This design was run with modified .lib files in place of the original ASAP7 PDK's. Gate delays, capacitances and power were changed (see the excerpt below), so these are not the results of the original ASAP7. The PDK's .lef, .gds and wire RC files are unchanged.

===== src/rtl/uart_rx_framed.sv =====
// uart_rx_framed: oversampling UART receiver with start-glitch rejection, framing/overrun
// flags and a valid/ready output. Define UART_RX_PARITY_EN to add a parity bit and o_parity_err.
module uart_rx_framed #(
    parameter int DATA       = 8,
    parameter int STOP       = 1,
    parameter int OSR        = 16,
    parameter int PARITY_ODD = 0
) (
    input  logic            i_divided_clk,
    input  logic            i_rst,
    input  logic            i_en,
    input  logic            i_rx,
    input  logic            i_ready,
    output logic [DATA-1:0] o_data,
    output logic            o_valid,
    output logic            o_frame_err,
`ifdef UART_RX_PARITY_EN
    output logic            o_parity_err,
`endif
    output logic            o_overrun,
    output logic            o_busy
);

    if (DATA < 5 || DATA > 9 || STOP < 1 || STOP > 2 || OSR < 4 || (OSR % 2) != 0 ||
        PARITY_ODD < 0 || PARITY_ODD > 1)
        $error("uart_rx_framed: illegal parameter set");

    localparam int TW = $clog2(OSR);
    localparam int BW = $clog2(DATA + 1);
    localparam logic [TW-1:0] T_MID  = TW'(OSR / 2 - 1);
    localparam logic [TW-1:0] T_LAST = TW'(OSR - 1);
    localparam logic [BW-1:0] B_DATA = BW'(DATA - 1);
    localparam logic [BW-1:0] B_STOP = BW'(STOP - 1);
`ifdef UART_RX_PARITY_EN
    localparam logic ODD = (PARITY_ODD != 0);
`endif

    typedef enum logic [2:0] {
        IDLE,
        START,
        DATA_BITS,
`ifdef UART_RX_PARITY_EN
        PARITY,
`endif
        STOP_BITS
    } state_t;

    state_t          state;
    logic [TW-1:0]   tick_cnt;
    logic [BW-1:0]   bit_cnt;
    logic [DATA-1:0] shreg;
    logic            ferr_cap;
    logic            rx_meta;
    logic            rxs;
`ifdef UART_RX_PARITY_EN
    logic            perr_cap;
`endif

    logic commit;
    logic accept;

    // Two-flop synchroniser runs every clock, independent of the oversample tick.
    always_ff @(posedge i_divided_clk or posedge i_rst) begin
        if (i_rst) begin
            rx_meta <= 1'b1;
            rxs     <= 1'b1;
        end else begin
            rx_meta <= i_rx;
            rxs     <= rx_meta;
        end
    end

    assign commit = i_en && (state == STOP_BITS) && (tick_cnt == T_LAST) && (bit_cnt == B_STOP);
    assign accept = o_valid && i_ready;

    always_ff @(posedge i_divided_clk or posedge i_rst) begin
        if (i_rst) begin
            state       <= IDLE;
            tick_cnt    <= '0;
            bit_cnt     <= '0;
            shreg       <= '0;
            ferr_cap    <= 1'b0;
            o_busy      <= 1'b0;
            o_data      <= '0;
            o_valid     <= 1'b0;
            o_frame_err <= 1'b0;
            o_overrun   <= 1'b0;
`ifdef UART_RX_PARITY_EN
            perr_cap     <= 1'b0;
            o_parity_err <= 1'b0;
`endif
        end else begin
            if (i_en) begin
                case (state)
                    IDLE: begin
                        if (!rxs) begin
                            state    <= START;
                            tick_cnt <= '0;
                            bit_cnt  <= '0;
                            o_busy   <= 1'b1;
                        end
                    end
                    START: begin
                        if (tick_cnt == T_MID) begin
                            // Line back high at mid start bit: a glitch, drop silently.
                            state    <= rxs ? IDLE : DATA_BITS;
                            o_busy   <= !rxs;
                            tick_cnt <= '0;
                            bit_cnt  <= '0;
                        end else begin
                            tick_cnt <= tick_cnt + 1'b1;
                        end
                    end
                    DATA_BITS: begin
                        if (tick_cnt == T_LAST) begin
                            shreg    <= {rxs, shreg[DATA-1:1]};
                            tick_cnt <= '0;
                            if (bit_cnt == B_DATA) begin
                                bit_cnt  <= '0;
                                ferr_cap <= 1'b0;
`ifdef UART_RX_PARITY_EN
                                state    <= PARITY;
`else
                                state    <= STOP_BITS;
`endif
                            end else begin
                                bit_cnt <= bit_cnt + 1'b1;
                            end
                        end else begin
                            tick_cnt <= tick_cnt + 1'b1;
                        end
                    end
`ifdef UART_RX_PARITY_EN
                    PARITY: begin
                        if (tick_cnt == T_LAST) begin
                            perr_cap <= (^{shreg, rxs}) != ODD;
                            state    <= STOP_BITS;
                            tick_cnt <= '0;
                            bit_cnt  <= '0;
                        end else begin
                            tick_cnt <= tick_cnt + 1'b1;
                        end
                    end
`endif
                    STOP_BITS: begin
                        if (tick_cnt == T_LAST) begin
                            tick_cnt <= '0;
                            if (!rxs)
                                ferr_cap <= 1'b1;
                            // Leave at the last stop sample so a following start edge is not missed.
                            if (bit_cnt == B_STOP) begin
                                state   <= IDLE;
                                bit_cnt <= '0;
                                o_busy  <= 1'b0;
                            end else begin
                                bit_cnt <= bit_cnt + 1'b1;
                            end
                        end else begin
                            tick_cnt <= tick_cnt + 1'b1;
                        end
                    end
                    default: begin
                        state    <= IDLE;
                        tick_cnt <= '0;
                        bit_cnt  <= '0;
                        o_busy   <= 1'b0;
                    end
                endcase
            end

            // Output handshake runs every clock; a commit needs a free or draining slot.
            if (commit && (!o_valid || i_ready)) begin
                o_data      <= shreg;
                o_frame_err <= ferr_cap | ~rxs;
                o_valid     <= 1'b1;
`ifdef UART_RX_PARITY_EN
                o_parity_err <= perr_cap;
`endif
                if (accept)
                    o_overrun <= 1'b0;
            end else if (commit) begin
                o_overrun <= 1'b1;
            end else if (accept) begin
                o_valid   <= 1'b0;
                o_overrun <= 1'b0;
            end
        end
    end

endmodule


===== config.mk =====
export PLATFORM = asap7
export DESIGN_NAME = uart_rx_framed
export DESIGN_NICKNAME = d
export VERILOG_FILES = /design/src/rtl/uart_rx_framed.sv
export SDC_FILE = /design/constraint.sdc
export NUM_CORES = 1
export LEC_CHECK = 0
export BUFFER_PORTS_ARGS = -buffer_cell BUFx4_ASAP7_75t_R
export CORE_ASPECT_RATIO = 0.75
export CORE_UTILIZATION = 45
export CORNER = TC
export CTS_BUF_LIST = BUFx8_ASAP7_75t_R
export CTS_CLUSTER_SIZE = 10
export DETAILED_ROUTE_END_ITERATION = 16
export GPL_ROUTABILITY_DRIVEN = 0
export PLACE_DENSITY = 0.65
export RECOVER_POWER = 25
export REMOVE_ABC_BUFFERS = 1
export SLEW_MARGIN = 10
export SYNTH_ARGS = -nofsm -noshare
export SYNTH_HDL_FRONTEND = slang
export SYNTH_SLANG_ARGS = --single-unit
export TC_NLDM_LIB_FILES = /design/modified/asap7sc7p5t_AO_RVT_TT_nldm_211120.lib /design/modified/asap7sc7p5t_INVBUF_RVT_TT_nldm_220122.lib /design/modified/asap7sc7p5t_OA_RVT_TT_nldm_211120.lib /design/modified/asap7sc7p5t_SIMPLE_RVT_TT_nldm_211120.lib /design/modified/asap7sc7p5t_SEQ_RVT_TT_nldm_220123.lib

===== constraint.sdc =====
# times in ps, capacitances in fF
create_clock -name i_divided_clk -period 525 [get_ports i_divided_clk]
set_input_delay 52.5 -clock i_divided_clk [delete_from_list [all_inputs] [get_ports i_divided_clk]]
set_output_delay 52.5 -clock i_divided_clk [all_outputs]
set_load 10 [all_outputs]

===== asap7_excerpts/config.mk =====
# Excerpt of asap7/config.mk
# A value set with ?= is a default, which the design's own settings replace.
export DONT_USE_CELLS          = *x1p*_ASAP7* *xp*_ASAP7*
export DONT_USE_CELLS          += SDF* ICG*
export IO_PLACER_H             ?= M4
export IO_PLACER_V             ?= M5
export PLACE_DENSITY ?= 0.60
export MIN_ROUTING_LAYER       ?= M2
export MIN_CLK_ROUTING_LAYER   ?= M4
export MAX_ROUTING_LAYER       ?= M7

===== asap7_excerpts/tech.lef =====
# Excerpt of asap7/lef/asap7_tech_1x_201209.lef
LAYER M2
  TYPE ROUTING ;
  DIRECTION HORIZONTAL ;
  WIDTH 0.018 ;
  PITCH 0.045 0.036 ;
END M2
LAYER M3
  TYPE ROUTING ;
  DIRECTION VERTICAL ;
  PITCH 0.036 ;
  WIDTH 0.018 ;
END M3
LAYER M4
  TYPE ROUTING ;
  DIRECTION HORIZONTAL ;
  PITCH 0.048 ;
  WIDTH 0.024 ;
END M4
LAYER M5
  TYPE ROUTING ;
  DIRECTION VERTICAL ;
  PITCH 0.048 ;
  WIDTH 0.024 ;
END M5
LAYER M6
  TYPE ROUTING ;
  DIRECTION HORIZONTAL ;
  PITCH 0.064 ;
  WIDTH 0.032 ;
END M6
LAYER M7
  TYPE ROUTING ;
  DIRECTION VERTICAL ;
  PITCH 0.064 ;
  WIDTH 0.032 ;
  TYPE ROUTING ;
  DIRECTION VERTICAL ;
END M7
# Excerpt of asap7/lef/asap7sc7p5t_28_R_1x_220121a.lef
SITE asap7sc7p5t
  CLASS CORE ;
  SIZE 0.054 BY 0.270 ;
END asap7sc7p5t

===== asap7_excerpts/setRC.tcl =====
# Excerpt of asap7/setRC.tcl
# kohm/um and fF/um, for estimates until the routed wires are extracted.
set_layer_rc -layer M2 -resistance 4.62311E-02 -capacitance 1.84542E-01
set_layer_rc -layer M3 -resistance 3.63251E-02 -capacitance 1.53955E-01
set_layer_rc -layer M4 -resistance 2.03083E-02 -capacitance 1.89434E-01
set_layer_rc -layer M5 -resistance 1.93005E-02 -capacitance 1.71593E-01
set_layer_rc -layer M6 -resistance 1.18619E-02 -capacitance 1.76146E-01
set_layer_rc -layer M7 -resistance 1.25311E-02 -capacitance 1.47030E-01
set_wire_rc -signal -resistance 3.23151E-02 -capacitance 1.73323E-01
set_wire_rc -clock -resistance 5.13971E-02 -capacitance 1.44549E-01

===== asap7_excerpts/modified/cells.lib =====
/* Modified .lib (not the original ASAP7 values) */
/* Excerpt of the modified library that the flow read. Cells: for some kinds of gate, the type with
   the most instances after synthesis of the first run. Some cells of the worst setup path after
   layout of the first run are included. Delay tables are given for some arcs of that path, cut to
   the rows and columns near its slews and loads. Of an arc's conditions, only those that set its
   delay on the path are kept. Further tables are examples, with their first few index points only.
   Units and nominal conditions, the same in each file, are given once. Everything else is left out.
   */
/* /design/modified/asap7sc7p5t_AO_RVT_TT_nldm_211120.lib (modified) */
library (asap7sc7p5t_AO_RVT_TT_nldm_211120) {
  delay_model : table_lookup;
  capacitive_load_unit (1,ff);
  leakage_power_unit : "1pW";
  time_unit : "1ps";
  voltage_unit : "1V";
  nom_voltage : 0.7;
  lu_table_template (delay_template_7x7_x1) {
    variable_1 : input_net_transition;
    variable_2 : total_output_net_capacitance;
  }
  power_lut_template (power_template_7x7_x1) {
    variable_1 : input_transition_time;
    variable_2 : total_output_net_capacitance;
  }
  cell (AOI21x1_ASAP7_75t_R) {
    area : 0.11664;
    leakage_power () {
      value : 161.238;
    }
    pin (Y) {
      direction : output;
      function : "(!A1 * !B) + (!A2 * !B)";
      timing () {
        related_pin : "A1";
        timing_sense : negative_unate;
        timing_type : combinational;
        cell_rise (delay_template_7x7_x1) {
          index_1 ("5, 10, 20");
          index_2 ("0.36, 0.72, 1.44");
          values ( \
            "11.4313, 13.5692, 17.6769", \
            "13.1762, 15.2938, 19.4261", \
            "15.7797, 18.3288, 22.921" \
          );
        }
      }
      internal_power () {
        related_pin : "B";
        when : "(!A1 * !A2)";
        rise_power (power_template_7x7_x1) {
          index_1 ("5, 10");
          index_2 ("0.36, 0.72");
          values ( \
            "0.167414, 0.170019", \
            "0.163622, 0.166862" \
          );
        }
      }
    }
    pin (A1) {
      direction : input;
      capacitance : 1.06802;
    }
    pin (A2) {
      direction : input;
      capacitance : 0.924757;
    }
    pin (B) {
      direction : input;
      capacitance : 1.089;
    }
  }
}
/* /design/modified/asap7sc7p5t_INVBUF_RVT_TT_nldm_220122.lib (modified) */
library (asap7sc7p5t_INVBUF_RVT_TT_nldm_211120) {
  lu_table_template (delay_template_7x7_x1) {
    variable_1 : input_net_transition;
    variable_2 : total_output_net_capacitance;
  }
  power_lut_template (power_template_7x7_x1) {
    variable_1 : input_transition_time;
    variable_2 : total_output_net_capacitance;
  }
  cell (BUFx6f_ASAP7_75t_R) {
    area : 0.1458;
    leakage_power () {
      value : 904.491;
    }
    pin (Y) {
      direction : output;
      function : "A";
      timing () {
        related_pin : "A";
        timing_sense : positive_unate;
        timing_type : combinational;
        cell_rise (delay_template_7x7_x1) {
          index_1 ("5, 10, 20");
          index_2 ("2.88, 5.76");
          values ( \
            "24.3836, 28.4033", \
            "27.257, 31.2684", \
            "32.7443, 36.7395" \
          );
        }
      }
    }
    pin (A) {
      direction : input;
      capacitance : 0.902153;
    }
  }
  cell (INVx1_ASAP7_75t_R) {
    area : 0.04374;
    leakage_power () {
      value : 96.1785;
    }
    pin (Y) {
      direction : output;
      function : "!A";
      timing () {
        related_pin : "A";
        timing_sense : negative_unate;
        timing_type : combinational;
        cell_rise (delay_template_7x7_x1) {
          index_1 ("5, 10");
          index_2 ("0.72, 1.44");
          values ( \
            "7.94322, 11.3174", \
            "10.0043, 13.3583" \
          );
        }
      }
      internal_power () {
        related_pin : "A";
        rise_power (power_template_7x7_x1) {
          index_1 ("5, 10, 20");
          index_2 ("0.72, 1.44");
          values ( \
            "0.0778086, 0.0798445", \
            "0.0743917, 0.0763123", \
            "0.0731936, 0.0744077" \
          );
        }
      }
    }
    pin (A) {
      direction : input;
      capacitance : 0.471145;
    }
  }
}
/* /design/modified/asap7sc7p5t_OA_RVT_TT_nldm_211120.lib (modified) */
library (asap7sc7p5t_OA_RVT_TT_nldm_211120) {
  lu_table_template (delay_template_7x7_x1) {
    variable_1 : input_net_transition;
    variable_2 : total_output_net_capacitance;
  }
  cell (OAI21x1_ASAP7_75t_R) {
    area : 0.11664;
    leakage_power () {
      value : 205.925;
    }
    pin (Y) {
      direction : output;
      function : "(!A1 * !A2) + (!B)";
      timing () {
        related_pin : "A2";
        timing_sense : negative_unate;
        timing_type : combinational;
        cell_fall (delay_template_7x7_x1) {
          index_1 ("40, 80, 160");
          index_2 ("5.76, 11.52");
          values ( \
            "33.6817, 51.5084", \
            "42.1581, 61.8936", \
            "54.6826, 78.6123" \
          );
        }
      }
      timing () {
        related_pin : "B";
        timing_sense : negative_unate;
        timing_type : combinational;
        when : "(!A1 * A2)";
        cell_rise (delay_template_7x7_x1) {
          index_1 ("20, 40");
          index_2 ("0.72, 1.44, 2.88");
          values ( \
            "10.9658, 13.3814, 17.3182", \
            "14.5871, 18.0285, 23.4508" \
          );
        }
      }
    }
    pin (A1) {
      direction : input;
      capacitance : 1.16802;
    }
    pin (A2) {
      direction : input;
      capacitance : 1.00012;
    }
    pin (B) {
      direction : input;
      capacitance : 1.31322;
    }
  }
}
/* /design/modified/asap7sc7p5t_SIMPLE_RVT_TT_nldm_211120.lib (modified) */
library (asap7sc7p5t_SIMPLE_RVT_TT_nldm_211120) {
  lu_table_template (delay_template_7x7_x1) {
    variable_1 : input_net_transition;
    variable_2 : total_output_net_capacitance;
  }
  cell (AND3x1_ASAP7_75t_R) {
    area : 0.08748;
    leakage_power () {
      value : 185.398;
    }
    pin (Y) {
      direction : output;
      function : "(A * B * C)";
      timing () {
        related_pin : "A";
        timing_sense : positive_unate;
        timing_type : combinational;
        cell_rise (delay_template_7x7_x1) {
          index_1 ("5, 10");
          index_2 ("0.72, 1.44");
          values ( \
            "22.1222, 25.9425", \
            "23.431, 27.299" \
          );
        }
      }
    }
    pin (A) {
      direction : input;
      capacitance : 0.442316;
    }
    pin (B) {
      direction : input;
      capacitance : 0.414761;
    }
    pin (C) {
      direction : input;
      capacitance : 0.414217;
    }
  }
  cell (NAND2x1_ASAP7_75t_R) {
    area : 0.08748;
    leakage_power () {
      value : 167.873;
    }
    pin (Y) {
      direction : output;
      function : "(!A) + (!B)";
      timing () {
        related_pin : "A";
        timing_sense : negative_unate;
        timing_type : combinational;
        cell_rise (delay_template_7x7_x1) {
          index_1 ("80, 160");
          index_2 ("2.88, 5.76");
          values ( \
            "49.6659, 65.932", \
            "68.4429, 90.9518" \
          );
        }
      }
    }
    pin (A) {
      direction : input;
      capacitance : 0.871361;
    }
    pin (B) {
      direction : input;
      capacitance : 0.871491;
    }
  }
  cell (NOR2x1_ASAP7_75t_R) {
    area : 0.08748;
    leakage_power () {
      value : 157.561;
    }
    pin (Y) {
      direction : output;
      function : "(!A * !B)";
      timing () {
        related_pin : "A";
        timing_sense : negative_unate;
        timing_type : combinational;
        cell_rise (delay_template_7x7_x1) {
          index_1 ("5, 10");
          index_2 ("0.72, 1.44, 2.88");
          values ( \
            "9.97086, 12.985, 18.923", \
            "11.5862, 14.6242, 20.593" \
          );
        }
      }
    }
    pin (A) {
      direction : input;
      capacitance : 0.781061;
    }
    pin (B) {
      direction : input;
      capacitance : 0.7934;
    }
  }
  cell (OR2x2_ASAP7_75t_R) {
    area : 0.08748;
    leakage_power () {
      value : 213.264;
    }
    pin (Y) {
      direction : output;
      function : "(A) + (B)";
    }
    pin (A) {
      direction : input;
      capacitance : 0.445911;
    }
    pin (B) {
      direction : input;
      capacitance : 0.458272;
    }
  }
  cell (OR4x1_ASAP7_75t_R) {
    area : 0.10206;
    pin (Y) {
      direction : output;
      function : "(A) + (B) + (C) + (D)";
      timing () {
        related_pin : "B";
        timing_sense : positive_unate;
        timing_type : combinational;
        cell_fall (delay_template_7x7_x1) {
          index_1 ("40, 80");
          index_2 ("1.44, 2.88");
          values ( \
            "56.8643, 65.0252", \
            "66.0039, 74.4022" \
          );
        }
      }
    }
    pin (A) {
      direction : input;
      capacitance : 0.524634;
    }
    pin (B) {
      direction : input;
      capacitance : 0.485632;
    }
    pin (C) {
      direction : input;
      capacitance : 0.482044;
    }
    pin (D) {
      direction : input;
      capacitance : 0.499164;
    }
  }
  cell (TIEHIx1_ASAP7_75t_R) {
    area : 0.04374;
    leakage_power () {
      value : 0.929443;
    }
    pin (H) {
      direction : output;
      function : "1";
    }
  }
}
/* /design/modified/asap7sc7p5t_SEQ_RVT_TT_nldm_220123.lib (modified) */
library (asap7sc7p5t_SEQ_RVT_TT_nldm_220123) {
  lu_table_template (delay_template_7x7) {
    variable_1 : input_net_transition;
    variable_2 : total_output_net_capacitance;
  }
  power_lut_template (passive_power_template_7x1) {
    variable_1 : input_transition_time;
  }
  cell (DFFASRHQNx1_ASAP7_75t_R) {
    area : 0.37908;
    leakage_power () {
      value : 473.23;
    }
    pin (QN) {
      direction : output;
      function : "IQN";
      timing () {
        related_pin : "CLK";
        timing_sense : non_unate;
        timing_type : rising_edge;
        cell_fall (delay_template_7x7) {
          index_1 ("20, 40, 80");
          index_2 ("2.88, 5.76, 11.52, 23.04");
          values ( \
            "80.9829, 96.0262, 120.242, 163.669", \
            "87.3308, 102.379, 126.612, 170.005", \
            "96.5381, 111.59, 135.827, 179.231" \
          );
        }
      }
    }
    pin (CLK) {
      direction : input;
      capacitance : 0.495302;
      internal_power () {
        when : "(!D * !RESETN * !SETN * !QN)";
        rise_power (passive_power_template_7x1) {
          index_1 ("5, 10, 20");
          values ( \
            "0.218951, 0.216569, 0.212567" \
          );
        }
      }
    }
    pin (D) {
      direction : input;
      capacitance : 0.600997;
    }
    pin (RESETN) {
      direction : input;
      capacitance : 0.791575;
    }
    pin (SETN) {
      direction : input;
      capacitance : 1.15501;
    }
    ff (IQN,IQNN) {
      clear : "!SETN";
      clocked_on : "CLK";
      next_state : "!D";
      preset : "!RESETN";
    }
  }
}

(results with the modified .lib)
# == Word-level counts from Yosys, hierarchy flattened ==
# Cells that the tools add are included.
# word_totals
regBits,34
in_bits,5
# op_classes
addsub,2
eq_ne,14
n_mux,33
bitwise,3
n_reduce_logical,20
# ops
op,n
4-bit two-way mux,8
3-bit two-way mux,6
4-bit one-hot mux with 4 select lines,1
1-bit two-way mux,13
3-bit one-hot mux with 4 select lines,1
4-bit one-hot mux with 3 select lines,1
6-bit AND reduction,2
2-bit inequality test (second input constant),5
4-bit by 1-bit adder with 4-bit output (second input constant),2
4-bit by 3-bit equality test with 1-bit output (second input constant),2
7-bit AND reduction,1
3-bit by 2-bit equality test with 1-bit output (second input constant),2
2-bit by 1-bit inequality test with 1-bit output (second input constant),3
1-bit logical AND,5
5-bit AND reduction,1
4-bit equality test (second input constant),1
4-bit logical NOT,1
1-bit one-hot mux with 4 select lines,1
2-bit AND reduction,2
2-bit nonzero test,2
3-bit by 1-bit equality test with 1-bit output (second input constant),1
3-bit logical NOT,1
3-bit AND reduction,1
1-bit logical NOT,2
other kinds (6),7

# == Depth between registers and ports, before layout ==
# Gate-level depths: netlist of the first run.
# depth
depth_word,7
mapped_depth,6

# == Least setup slack after synthesis of the first run ==
# Ideal clock, no wire load.
# synth_path
path_type,flip-flop to flip-flop
start,reg tick_cnt[1]
end,reg shreg[7]
setup_ps,21.8
arrival_time_ps,293.3
t_required_ps,503.2
slack_ps,209.9
path_stages_with_launch,7
path_buffers,2
period_less_slack_ps,315.1
path_cell_list,DFFASRHQNx1 > BUFx6f > OR4x1 > OR4x1 > BUFx3 > NAND2x1 > OA21x2
# synth_via
elab_chain_len,2
# synth_lines
item,line_no,source
"start, declared",49,logic [TW-1:0] tick_cnt;
"start signal, assigned",111,tick_cnt <= tick_cnt + 1'b1;
"start signal, assigned",130,tick_cnt <= tick_cnt + 1'b1;
"start signal, assigned",159,tick_cnt <= tick_cnt + 1'b1;
4-bit equality test,115,if (tick_cnt == T_LAST) begin
3-bit AND reduction (no line),n/a,
"end signal, assigned",116,"shreg <= {rxs, shreg[DATA-1:1]};"
"end, declared",51,logic [DATA-1:0] shreg;
# Every way passes these cells.
# A chain may end at the register's enable or synchronous reset.

# == Final worst setup path of the first run ==
# layout_path
start,reg state[1]
end,reg bit_cnt[0]
# layout_via
elab_chain_len,3
word_cells_on_any_way,10
cone_classes,eq/ne (7); mux (1); reduce/logical (2)
# layout_lines
item,line_no,source
"start, declared",48,state_t state;
"start signal, assigned",106,state <= rxs ? IDLE : DATA_BITS;
"3-bit by 1-bit equality test with 1-bit output, or another cell as far along",94,case (state)
2-bit inequality test (no line) or 2-bit by 1-bit inequality test with 1-bit output (tied branches),n/a,
5-bit AND reduction (no line),n/a,
"end signal, assigned",127,bit_cnt <= bit_cnt + 1'b1;
"end signal, assigned",156,bit_cnt <= bit_cnt + 1'b1;
"end, declared",50,logic [BW-1:0] bit_cnt;
# Parallel ways exist; a longest one is shown, timed or not.

# == The excerpt's cells in the synthesized netlist of the first run ==
# synth_cells_by_type
lib_cell,n,area_um2
DFFASRHQNx1,33,12.510
INVx1,26,1.137
AOI21x1,18,2.100
AND3x1,10,0.875
NOR2x1,7,0.612
OR2x2,6,0.525
BUFx6f,5,0.729
OAI21x1,4,0.467
NAND2x1,4,0.350
OR4x1,3,0.306
TIEHIx1,1,0.044
types not in the excerpt (21),63,6.444
all cells,180,26.098

# == Slew, load and delay along the final worst setup path of the first run ==
# With extracted wires. A load is pins plus wire; the timer also models wire resistance, so a delay can differ from the table's value at that load.
# layout_path_start
path_type,flip-flop to flip-flop
launch_clk_at_ps,79.2
# layout_arcs
lib_cell,pins,edges,input_wire_delay_ps,input_transition_ps,fanout,load_cap_fF,arc_delay_ps
DFFASRHQNx1,CLK to QN,rise to fall,0.0,23.4,15,11.15,119.3
NAND2x1,A to Y,fall to rise,0.7,105.9,8,5.08,69.4
OAI21x1,A2 to Y,rise to fall,0.4,82.0,12,8.71,52.2
OR4x1,B to Y,fall to fall,1.2,75.4,1,1.62,65.9
OAI21x1,B to Y,fall to rise,0.2,26.9,1,0.69,12.1
# layout_path_end
arrival_time_ps,400.6
t_required_ps,583.5
slack_ps,182.8

(results with the modified .lib)
==> out/results.tsv, run 1 <==
stage	metric	value	unit
logic_synthesis	Main synth FF type	DFFASRHQNx1	
timing	fmax	2920	MHz
timing	Final Skew	3.28	ps
setup_path	Crit. End Element	flip-flop	
logic_synthesis	Synth warnings	1	
timing	final period utilization	65.2	%
clock_tree	CTS tree	done	
logic_synthesis	sequential area share after synthesis	47.9	%
setup_path	crit path max-delay cell type	DFFASRHQNx1	
layout	Multi-input gate area	10.9	µm²
timing	Setup TNS Final	0	ps
logic_synthesis	Synth Area per Inst	0.145	µm²
clock_tree	worst-case clock buffer depth	2	
timing	Fin. Hold Viols	0	
layout	Filler Cell Count	304	
logic_synthesis	Unique masters post-synth	32	
drt	1st-iter DRT viols	40	
run_status	status	completed	
timing	unrepaired setup endpoints after global routing	false	
logic_synthesis	FFs w/ async S/R, synth	100	%
min_path	Hold/Removal Path Class	input pin to flip-flop	
setup_path	critical path's most frequent cell	OAI21x1	
logic_synthesis	Synth Instances	180	
timing	Final Critical Period	342	ps
placed_design	Cell Area, Placed	29.3	µm²
power	Design Power	0.215	mW
floorplanning	Core Area	56.7	µm²
timing	final setup fails	0	
clock_tree	CTS root buf	BUFx8	
floorplanning	die footprint	92.8	µm²
logic_synthesis	Area contributors post-synth	DFFASRHQNx1 (48%), AOI21x1 (8.0%), AO21x1 (4.4%)	
clock_tree	Worst-Skew Late Latency	80	ps
layout	layout cell share with drive strength beyond 1	23.5	%
clock_tree	Clock transition at path regs	23	ps
grt	vias in the first global route	1519	
layout	most frequent cells in the layout	DFFASRHQNx1 (33), TIEHIx1 (33), INVx1 (26)	
logic_synthesis	flops & latches, synth	33	
layout	n_diodes	0	
power	IR drop worst, VDD	1890	µV
drt	number of remaining DRC errors	0	
timing	Slew @ Worst Pin	201	ps
placed_design	placed cells	265	
grt	All-Layer GR Usage	5.89	%
floorplanning	chip width	10.8	µm
logic_synthesis	post-synth top area cell	DFFASRHQNx1	
placed_design	hpwl dp	306	µm
setup_path	crit-path cells	NAND2x1 -> OAI21x1 -> OR4x1 -> OAI21x1	
drt	Via density	6.10	
layout	FF+latch area	12.5	µm²
layout	area grow syn2layout	16.6	%
layout	Layout Nets	230	
flow_run	maxcap violations	0	
clock_tree	H-tree levels	2	
drt	Final Routed Wirelength	416	µm
clock_tree	CTS resizes	0	
drt	routed len/inst	1.52	µm
timing	final hold slack	21.3	ps
grt	grt total ovfl	0	
grt	first-pass GRT wire length	696	µm
drt	vias post-DR	1671	
power	Pwr Density	7060	nW/µm²
setup_path	critical path's largest stage delay	119	ps
clock_tree	clock sink total	33	
layout	Cell Count, Final, Fillers Out	274	
timing	Slew HR	37.3	%
clock_tree	TritonCTS buffer count	5	
floorplanning	Initial Util	46.0	%
setup_path	CP Class	flip-flop to flip-flop	
setup_path	Critical Path RT	583	ps
logic_synthesis	Mapped Area	26.1	µm²
setup_path	Worst Path Max Fanout	15	
grt	largest net degree at the start of global routing	21	
floorplanning	Die Y	8.60	µm
floorplanning	num rows	24	
drt	post-route ant nets	0	
logic_synthesis	Yosys top cell area share	47.9	%
placed_design	PortBufs	16	
timing	fin. max-slew vios	0	
floorplanning	I/O pins	17	
setup_path	Critical Path AT	401	ps
setup_path	CP Launch Type	flip-flop	
layout	post-route cell area	30.4	µm²
drt	1st-pass router iterations	2	
power	Leakage	39.8	nW
-- report_power, final --
part	internal (mW)	total (mW)	switching, mW
Sequential	0.0679	0.0891	0.0212
Clock	0.0326	0.0585	0.0259
Combinational	0.0269	0.0674	0.0405
Total	0.127	0.215	0.0876
-- final timing paths --
path	start	endpoint	slack, ps	depth (start not counted)
min in group asynchronous	i_rst	o_frame_err$_DFFE_PP0P_	38	2
max	state[1]$_DFFE_PP0P_	bit_cnt[0]$_DFFE_PP0P_	183	4
max in group asynchronous	i_rst	rxs$_DFF_PP1_	335	3
min	i_rx	rx_meta$_DFF_PP1_	21	2
min reg2reg	rx_meta$_DFF_PP1_	rxs$_DFF_PP1_	52	1
max reg2reg	state[1]$_DFFE_PP0P_	bit_cnt[0]$_DFFE_PP0P_	183	4
-- critical path, delay by kind of cell (launching register included) --
kind             cells  cell delay, ps
AND/OR/NAND/NOR      2             135
flip-flops           1             119
AO/OA/AOI/OAI        2              64
-- cell type report --
cell class,instances,share of cell area [%]
Clock buffer,5,2.87
Clock inverter,3,0.623
Inverter,28,4.12
Multi-Input combinational cell,106,35.9
Sequential cell,33,41.1
Tap cell,48,4.60
Tie cell,33,4.74
Timing Repair Buffer,18,6.08
-- kinds of logic (layout without fill, tap and decap cells) --
kind of cell	Yosys count	after routing	synth area share, %
and+or+nand+nor	61	61	22.7
buffers and inverters	40	54	10.1
DFF	33	33	47.9
other	1	33	0.168
AOI/OAI and AO/OA	45	45	19.2
-- metrics by stage --
step / setup slack, ps / utilization [%]
after floorplan: 206 / -
after global placement: 189 / 51.7
after detailed placement: 185 / 51.7
after CTS: 185 / 53.7
after global routing: 169 / 53.7
final: 183 / 53.7
-- registers in the layout, summed over array words and instances (netlist names) --
register / cells
state: 2
o_busy: 1
rx_meta: 1
shreg: 8
o_valid: 1
o_frame_err: 1
bit_cnt: 4
o_overrun: 1
rxs: 1
ferr_cap: 1
o_data: 8
tick_cnt: 4
-- layer usage --
metal,track usage (%),vias to the layer above,wire length (µm),share of wire [%]
M5,2.33,0,12,2.9
M4,2.25,15,40,9.6
M6,0,0,0,0
M1,-,661,-,-
M7,0,-,0,0
M3,9.46,91,177,43
M2,15.3,904,184,44
-- synth_stat cells (all sizes together), types with 5 or more instances --
library cell,number
DFFASRHQN,33
INV,28
AOI21,18
AO21,13
BUF,12
AND3,10
AND2,9
NOR2,7
OR3,7
AND4,6
OR2,6
NAND2,5
-- what timing repair did --
action,CTS,global route
endpoints found under the hold margin,1,0
hold buffers,1,0
setup buffers,0,0
No activity file was read; power rests on OpenSTA's default activity.
==> run 2: changes to the inputs <==
--- a/config.mk
+++ b/config.mk
@@ -13,7 +13,7 @@
 export CTS_CLUSTER_SIZE = 10
 export DETAILED_ROUTE_END_ITERATION = 16
 export GPL_ROUTABILITY_DRIVEN = 0
-export PLACE_DENSITY = 0.65
+export PLACE_DENSITY = 0.67
 export RECOVER_POWER = 25
 export REMOVE_ABC_BUFFERS = 1
 export SLEW_MARGIN = 10
==> constraint.sdc (replaced) <==
# times in ps, capacitances in fF
create_clock -name i_divided_clk -period 303 [get_ports i_divided_clk]
set_input_delay 30.3 -clock i_divided_clk [delete_from_list [all_inputs] [get_ports i_divided_clk]]
set_output_delay 30.3 -clock i_divided_clk [all_outputs]
set_load 10 [all_outputs]
(results with the modified .lib)
==> out/results.tsv, run 2 (synthesis results as in run 1) <==
stage	metric	value	unit
run_status	status	complete, but fails checks	
run_status	failing checks	setup timing	
clock_tree	Worst-Skew Late Latency	80	ps
placed_design	dpl ws	-5.66	ps
timing	Slew HR	20.8	%
power	switching fraction of total power	37.9	%
drt	Via density	6.05	
power	Sw Pwr	0.169	mW
power	Pwr Density	13300	nW/µm²
layout	area grow syn2layout	28.3	%
timing	final period utilization	100	%
placed_design	hpwl dp	327	µm
timing	Slew @ Worst Pin	253	ps
floorplanning	num rows	24	
placed_design	Cell Area, Placed	31.9	µm²
layout	n_diodes	0	
clock_tree	CTS root buf	BUFx8	
drt	M4 wire length	31	µm
power	Comb power frac	43.5	%
clock_tree	CTS tree	done	
power	part of the power in registers	32.7	%
floorplanning	I/O pins	17	
timing	Final Critical Period	303	ps
floorplanning	die footprint	92.8	µm²
layout	layout cell share with drive strength beyond 1	29.8	%
drt	Final Routed Wirelength	430	µm
setup_path	CP Class	flip-flop to flip-flop	
grt	vias in the first global route	1663	
setup_path	Critical Path RT	363	ps
layout	most frequent cells in the layout	DFFASRHQNx1 (33), TIEHIx1 (33), INVx1 (26)	
grt	grt total ovfl	0	
timing	fin. max-slew vios	0	
grt	largest net degree at the start of global routing	34	
setup_path	Crit. End Element	flip-flop	
setup_path	crit path max-delay cell type	DFFASRHQNx1	
power	IR drop worst, VDD	3300	µV
setup_path	critical path's largest stage delay	99	ps
drt	routed len/inst	1.45	µm
setup_path	Worst Path Max Fanout	7	
power	Leakage	53.0	nW
setup_path	worst r2r src	state[1]$_DFFE_PP0P_	
placed_design	PortBufs	16	
setup_path	Buf+Inv Stages, Crit Path	0	
min_path	Hold Path Depth	4	
timing	unrepaired setup endpoints after global routing	true	
power	clock share of power	23.9	%
floorplanning	Initial Util	46.0	%
timing	Final WS setup	-0.172	ps
drt	M3 WL	193	µm
layout	post-route cell area	33.5	µm²
drt	1st-pass router iterations	4	
grt	first-pass GRT wire length	734	µm
timing	Fin. Hold Viols	0	
drt	wl on M2	191	µm
drt	number of remaining DRC errors	0	
setup_path	Worst Reg2Reg Path Length in Cells	4	
clock_tree	worst-case clock buffer depth	2	
clock_tree	clock sink total	33	
min_path	Hold/Removal Path Class	input pin to flip-flop	
clock_tree	TritonCTS buffer count	5	
setup_path	Critical Path AT	363	ps
drt	vias post-DR	1791	
layout	Top Registers	o_data x8, shreg x8	
timing	Final Skew	3.64	ps
floorplanning	chip width	10.8	µm
timing	fmax	3300	MHz
placed_design	placed cells	283	
setup_path	critical path depth in cells	4	
power	Pint	0.277	mW
floorplanning	Die Y	8.60	µm
floorplanning	Core Area	56.7	µm²
flow_run	maxcap violations	0	
setup_path	CP top delay family	flip-flops	
timing	final setup fails	1	
min_path	worst hold start	i_ready	
layout	Cell Count, Final, Fillers Out	296	
setup_path	CP Launch Type	flip-flop	
setup_path	crit-path cells	OR5x1 -> OA211x2 -> NOR2x1 -> AO221x1	
grt	All-Layer GR Usage	6.19	%
layout	Layout Nets	252	
timing	final hold slack	28.0	ps
clock_tree	Clock transition at path regs	25	ps
drt	1st-iter DRT viols	16	
drt	post-route ant nets	0	
setup_path	crit path from	state[1]$_DFFE_PP0P_	
clock_tree	H-tree levels	2	
power	Design Power	0.447	mW
## run 2: repair_timing
action | CTS | global route
setup endpoints to repair | 1 | 11
pin swaps | 3 | 4
setup buffers | 0 | 1
cloned | 0 | 1
resized for setup | 0 | 1
hold buffers | 3 | 0
endpoints found under the hold margin | 2 | 0
## run 2: worst paths after layout
kind / end / slack, ps
setup / recovery: bit_cnt[2]$_DFFE_PP0P_ / -0.2
hold / removal: o_overrun$_DFF_PP0_ / 28
setup reg to reg: bit_cnt[2]$_DFFE_PP0P_ / -0.2
hold reg to reg: rxs$_DFF_PP1_ / 49
max in group asynchronous: rx_meta$_DFF_PP1_ / 136
min in group asynchronous: state[0]$_DFFE_PP0P_ / 55
## run 2: area by class of cell
cell class | instances | area [µm²]
repair buffers | 39 | 4.69
inverters | 28 | 1.27
well taps | 48 | 1.40
clock buffers | 5 | 0.875
flip-flops and latches | 33 | 12.5
multi-input cells | 107 | 11.0
fillers | 308 | 23.2
clock inverters | 3 | 0.262
tie cells | 33 | 1.44
## run 2: worst register-to-register path, stage by stage (launching register included)
cell         delay (ps)
DFFASRHQNx1          99
OR5x1                68
OA211x2              53
NOR2x1               20
AO221x1              44
## run 2: power by group through the flow
stage / Combinational, mW / Sequential (mW) / Clock, mW
after global routing: 0.203 / 0.148 / 0.113
final: 0.194 / 0.146 / 0.107
after detailed placement: 0.186 / 0.148 / 0
after CTS: 0.187 / 0.145 / 0.108
after floorplan: 0.100 / 0.151 / 0
after global placement: 0.184 / 0.148 / 0
## run 2: routing by layer
layer,vias up,track usage (%),part of all wire (%)
M1,707,-,-
M2,993,15.7,44
M3,76,10.8,45
M4,15,1.85,7.2
M5,0,2.20,3.0
M6,0,0,0
M7,-,0,0
## run 2: metrics by stage
stage	TNS [ps]	utilization [%]
after global routing	-11.1	59.1
after global placement	-1.76	56.3
after floorplan	-33.8	-
after CTS	-0.602	58.7
after detailed placement	-5.66	56.3
final	-0.172	59.1
==> run 3: changes to the inputs <==
--- a/config.mk
+++ b/config.mk
@@ -6,6 +6,8 @@
 export NUM_CORES = 1
 export LEC_CHECK = 0
 export BUFFER_PORTS_ARGS = -buffer_cell BUFx4_ASAP7_75t_R
+export CELL_PAD_IN_SITES_DETAIL_PLACEMENT = 1
+export CELL_PAD_IN_SITES_GLOBAL_PLACEMENT = 1
 export CORE_ASPECT_RATIO = 0.75
 export CORE_UTILIZATION = 45
 export CORNER = TC
@@ -13,7 +15,7 @@
 export CTS_CLUSTER_SIZE = 10
 export DETAILED_ROUTE_END_ITERATION = 16
 export GPL_ROUTABILITY_DRIVEN = 0
-export PLACE_DENSITY = 0.67
+export PLACE_DENSITY = 0.79
 export RECOVER_POWER = 25
 export REMOVE_ABC_BUFFERS = 1
 export SLEW_MARGIN = 10
(results with the modified .lib)
==> out/results.tsv, run 3 (synthesis results as in run 1) <==
stage	metric	value	unit
setup_path	Critical Path AT	354	ps
drt	number of remaining DRC errors	0	
run_status	status	completed	
timing	final period utilization	97.4	%
clock_tree	CTS tree	done	
floorplanning	Core Area	56.7	µm²
timing	final hold slack	0.843	ps
drt	Final Routed Wirelength	473	µm
drt	1st-pass router iterations	3	
timing	unrepaired setup endpoints after global routing	false	
placed_design	placed cells	279	
power	IR drop worst, VDD	3520	µV
timing	Slew @ Worst Pin	167	ps
floorplanning	Initial Util	46.0	%
grt	grt total ovfl	0	
flow_run	maxcap violations	0	
layout	Layout Nets	246	
layout	Cell Count, Final, Fillers Out	288	
floorplanning	chip width	10.8	µm
timing	fmax	3390	MHz
clock_tree	CTS resizes	0	
clock_tree	H-tree levels	2	
floorplanning	num rows	24	
clock_tree	Worst-Skew Late Latency	80	ps
placed_design	dpl ws	0.156	ps
setup_path	CP Class	flip-flop to flip-flop	
floorplanning	Die Y	8.60	µm
grt	first-pass GRT wire length	798	µm
setup_path	Critical Path RT	362	ps
power	Design Power	0.421	mW
clock_tree	CTS root buf	BUFx8	
floorplanning	die footprint	92.8	µm²
timing	Final WS setup	7.81	ps
drt	routed len/inst	1.64	µm
layout	layout cell share with drive strength beyond 1	27.9	%
layout	area grow syn2layout	24.6	%
timing	final setup fails	0	
drt	post-route ant nets	0	
drt	1st-iter DRT viols	62	
drt	Via density	6.20	
layout	most frequent cells in the layout	DFFASRHQNx1 (33), TIEHIx1 (33), INVx1 (26)	
timing	fin. max-slew vios	0	
floorplanning	I/O pins	17	
placed_design	PortBufs	16	
drt	vias post-DR	1785	
setup_path	CP Launch Type	flip-flop	
grt	largest net degree at the start of global routing	22	
min_path	Hold/Removal Path Class	input pin to asynchronous set/reset pin	
layout	Top Registers	o_data x8, shreg x8	
clock_tree	Clock transition at path regs	24	ps
grt	vias in the first global route	1723	
placed_design	hpwl dp	368	µm
setup_path	Crit. End Element	flip-flop	
timing	Final Critical Period	295	ps
clock_tree	worst-case clock buffer depth	2	
setup_path	Worst Path Max Fanout	10	
power	Pwr Density	13000	nW/µm²
clock_tree	TritonCTS buffer count	5	
clock_tree	clock sink total	33	
timing	Fin. Hold Viols	0	
grt	All-Layer GR Usage	6.81	%
timing	Final Skew	3.78	ps
power	Leakage	49.6	nW
layout	n_diodes	0	
timing	Slew HR	47.9	%
## run 3: final timing paths
kind                        cells past startpoint  slack, ps            startpoint                   end
hold reg to reg                                 1         53     rx_meta$_DFF_PP1_         rxs$_DFF_PP1_
hold / removal                                  2        0.8                 i_rst  shreg[5]$_DFFE_PP0P_
setup / recovery                                5          8  state[1]$_DFFE_PP0P_    o_busy$_DFFE_PP0P_
setup reg to reg                                5          8  state[1]$_DFFE_PP0P_    o_busy$_DFFE_PP0P_
max in group asynchronous                       3        138                 i_rst  shreg[0]$_DFFE_PP0P_
min in group i_divided_clk                      3          2               i_ready   o_overrun$_DFF_PP0_
## run 3: final cells by class
cell class              count  area, µm²
fillers                   412       24.2
flip-flops and latches     33       12.5
multi-input cells         106       10.9
repair buffers             34       4.04
tie cells                  33       1.44
well taps                  48       1.40
inverters                  28       1.25
clock buffers               5      0.875
clock inverters             1     0.0729
## run 3: stage by stage
stage	instance area (µm²)	setup TNS (ps)	utilization (%)
after floorplan	26.1	-33.8	-
after global placement	31.3	0	55.3
after detailed placement	31.3	0	55.3
after CTS	32.4	0	57.2
after global routing	32.5	0	57.4
final	32.5	0	57.4
## run 3: worst max-delay path, cell delays in order, from the launching register on
cell and delay (ps):
DFFASRHQNx1 89, BUFx6f 56, AND2x2 27, AOI21x1 25, OR2x2 37, AO32x1 39
## run 3: what timing repair did
item	CTS	global route
setup buffers	0	1
hold endpoints to repair	1	0
setup endpoints to repair	0	9
hold buffers	2	0
## run 3: power by group
group / leakage (nW) / switching (mW) / total [mW] / internal [mW]
Sequential: 10.3 / 0.0242 / 0.142 / 0.118
Clock: 2.78 / 0.0427 / 0.0982 / 0.0555
Combinational: 36.5 / 0.0926 / 0.181 / 0.0885
Total: 49.6 / 0.160 / 0.421 / 0.262
## run 3: per-layer routing
| metal | wire, µm | part of all wire, % | GRT usage [%] |
|---|---|---|---|
| M7 | 0 | 0 | 0 |
| M6 | 0 | 0 | 0 |
| M5 | 11 | 2.3 | 2.06 |
| M4 | 35 | 7.4 | 2.57 |
| M3 | 217 | 46 | 11.6 |
| M2 | 208 | 44 | 17.4 |
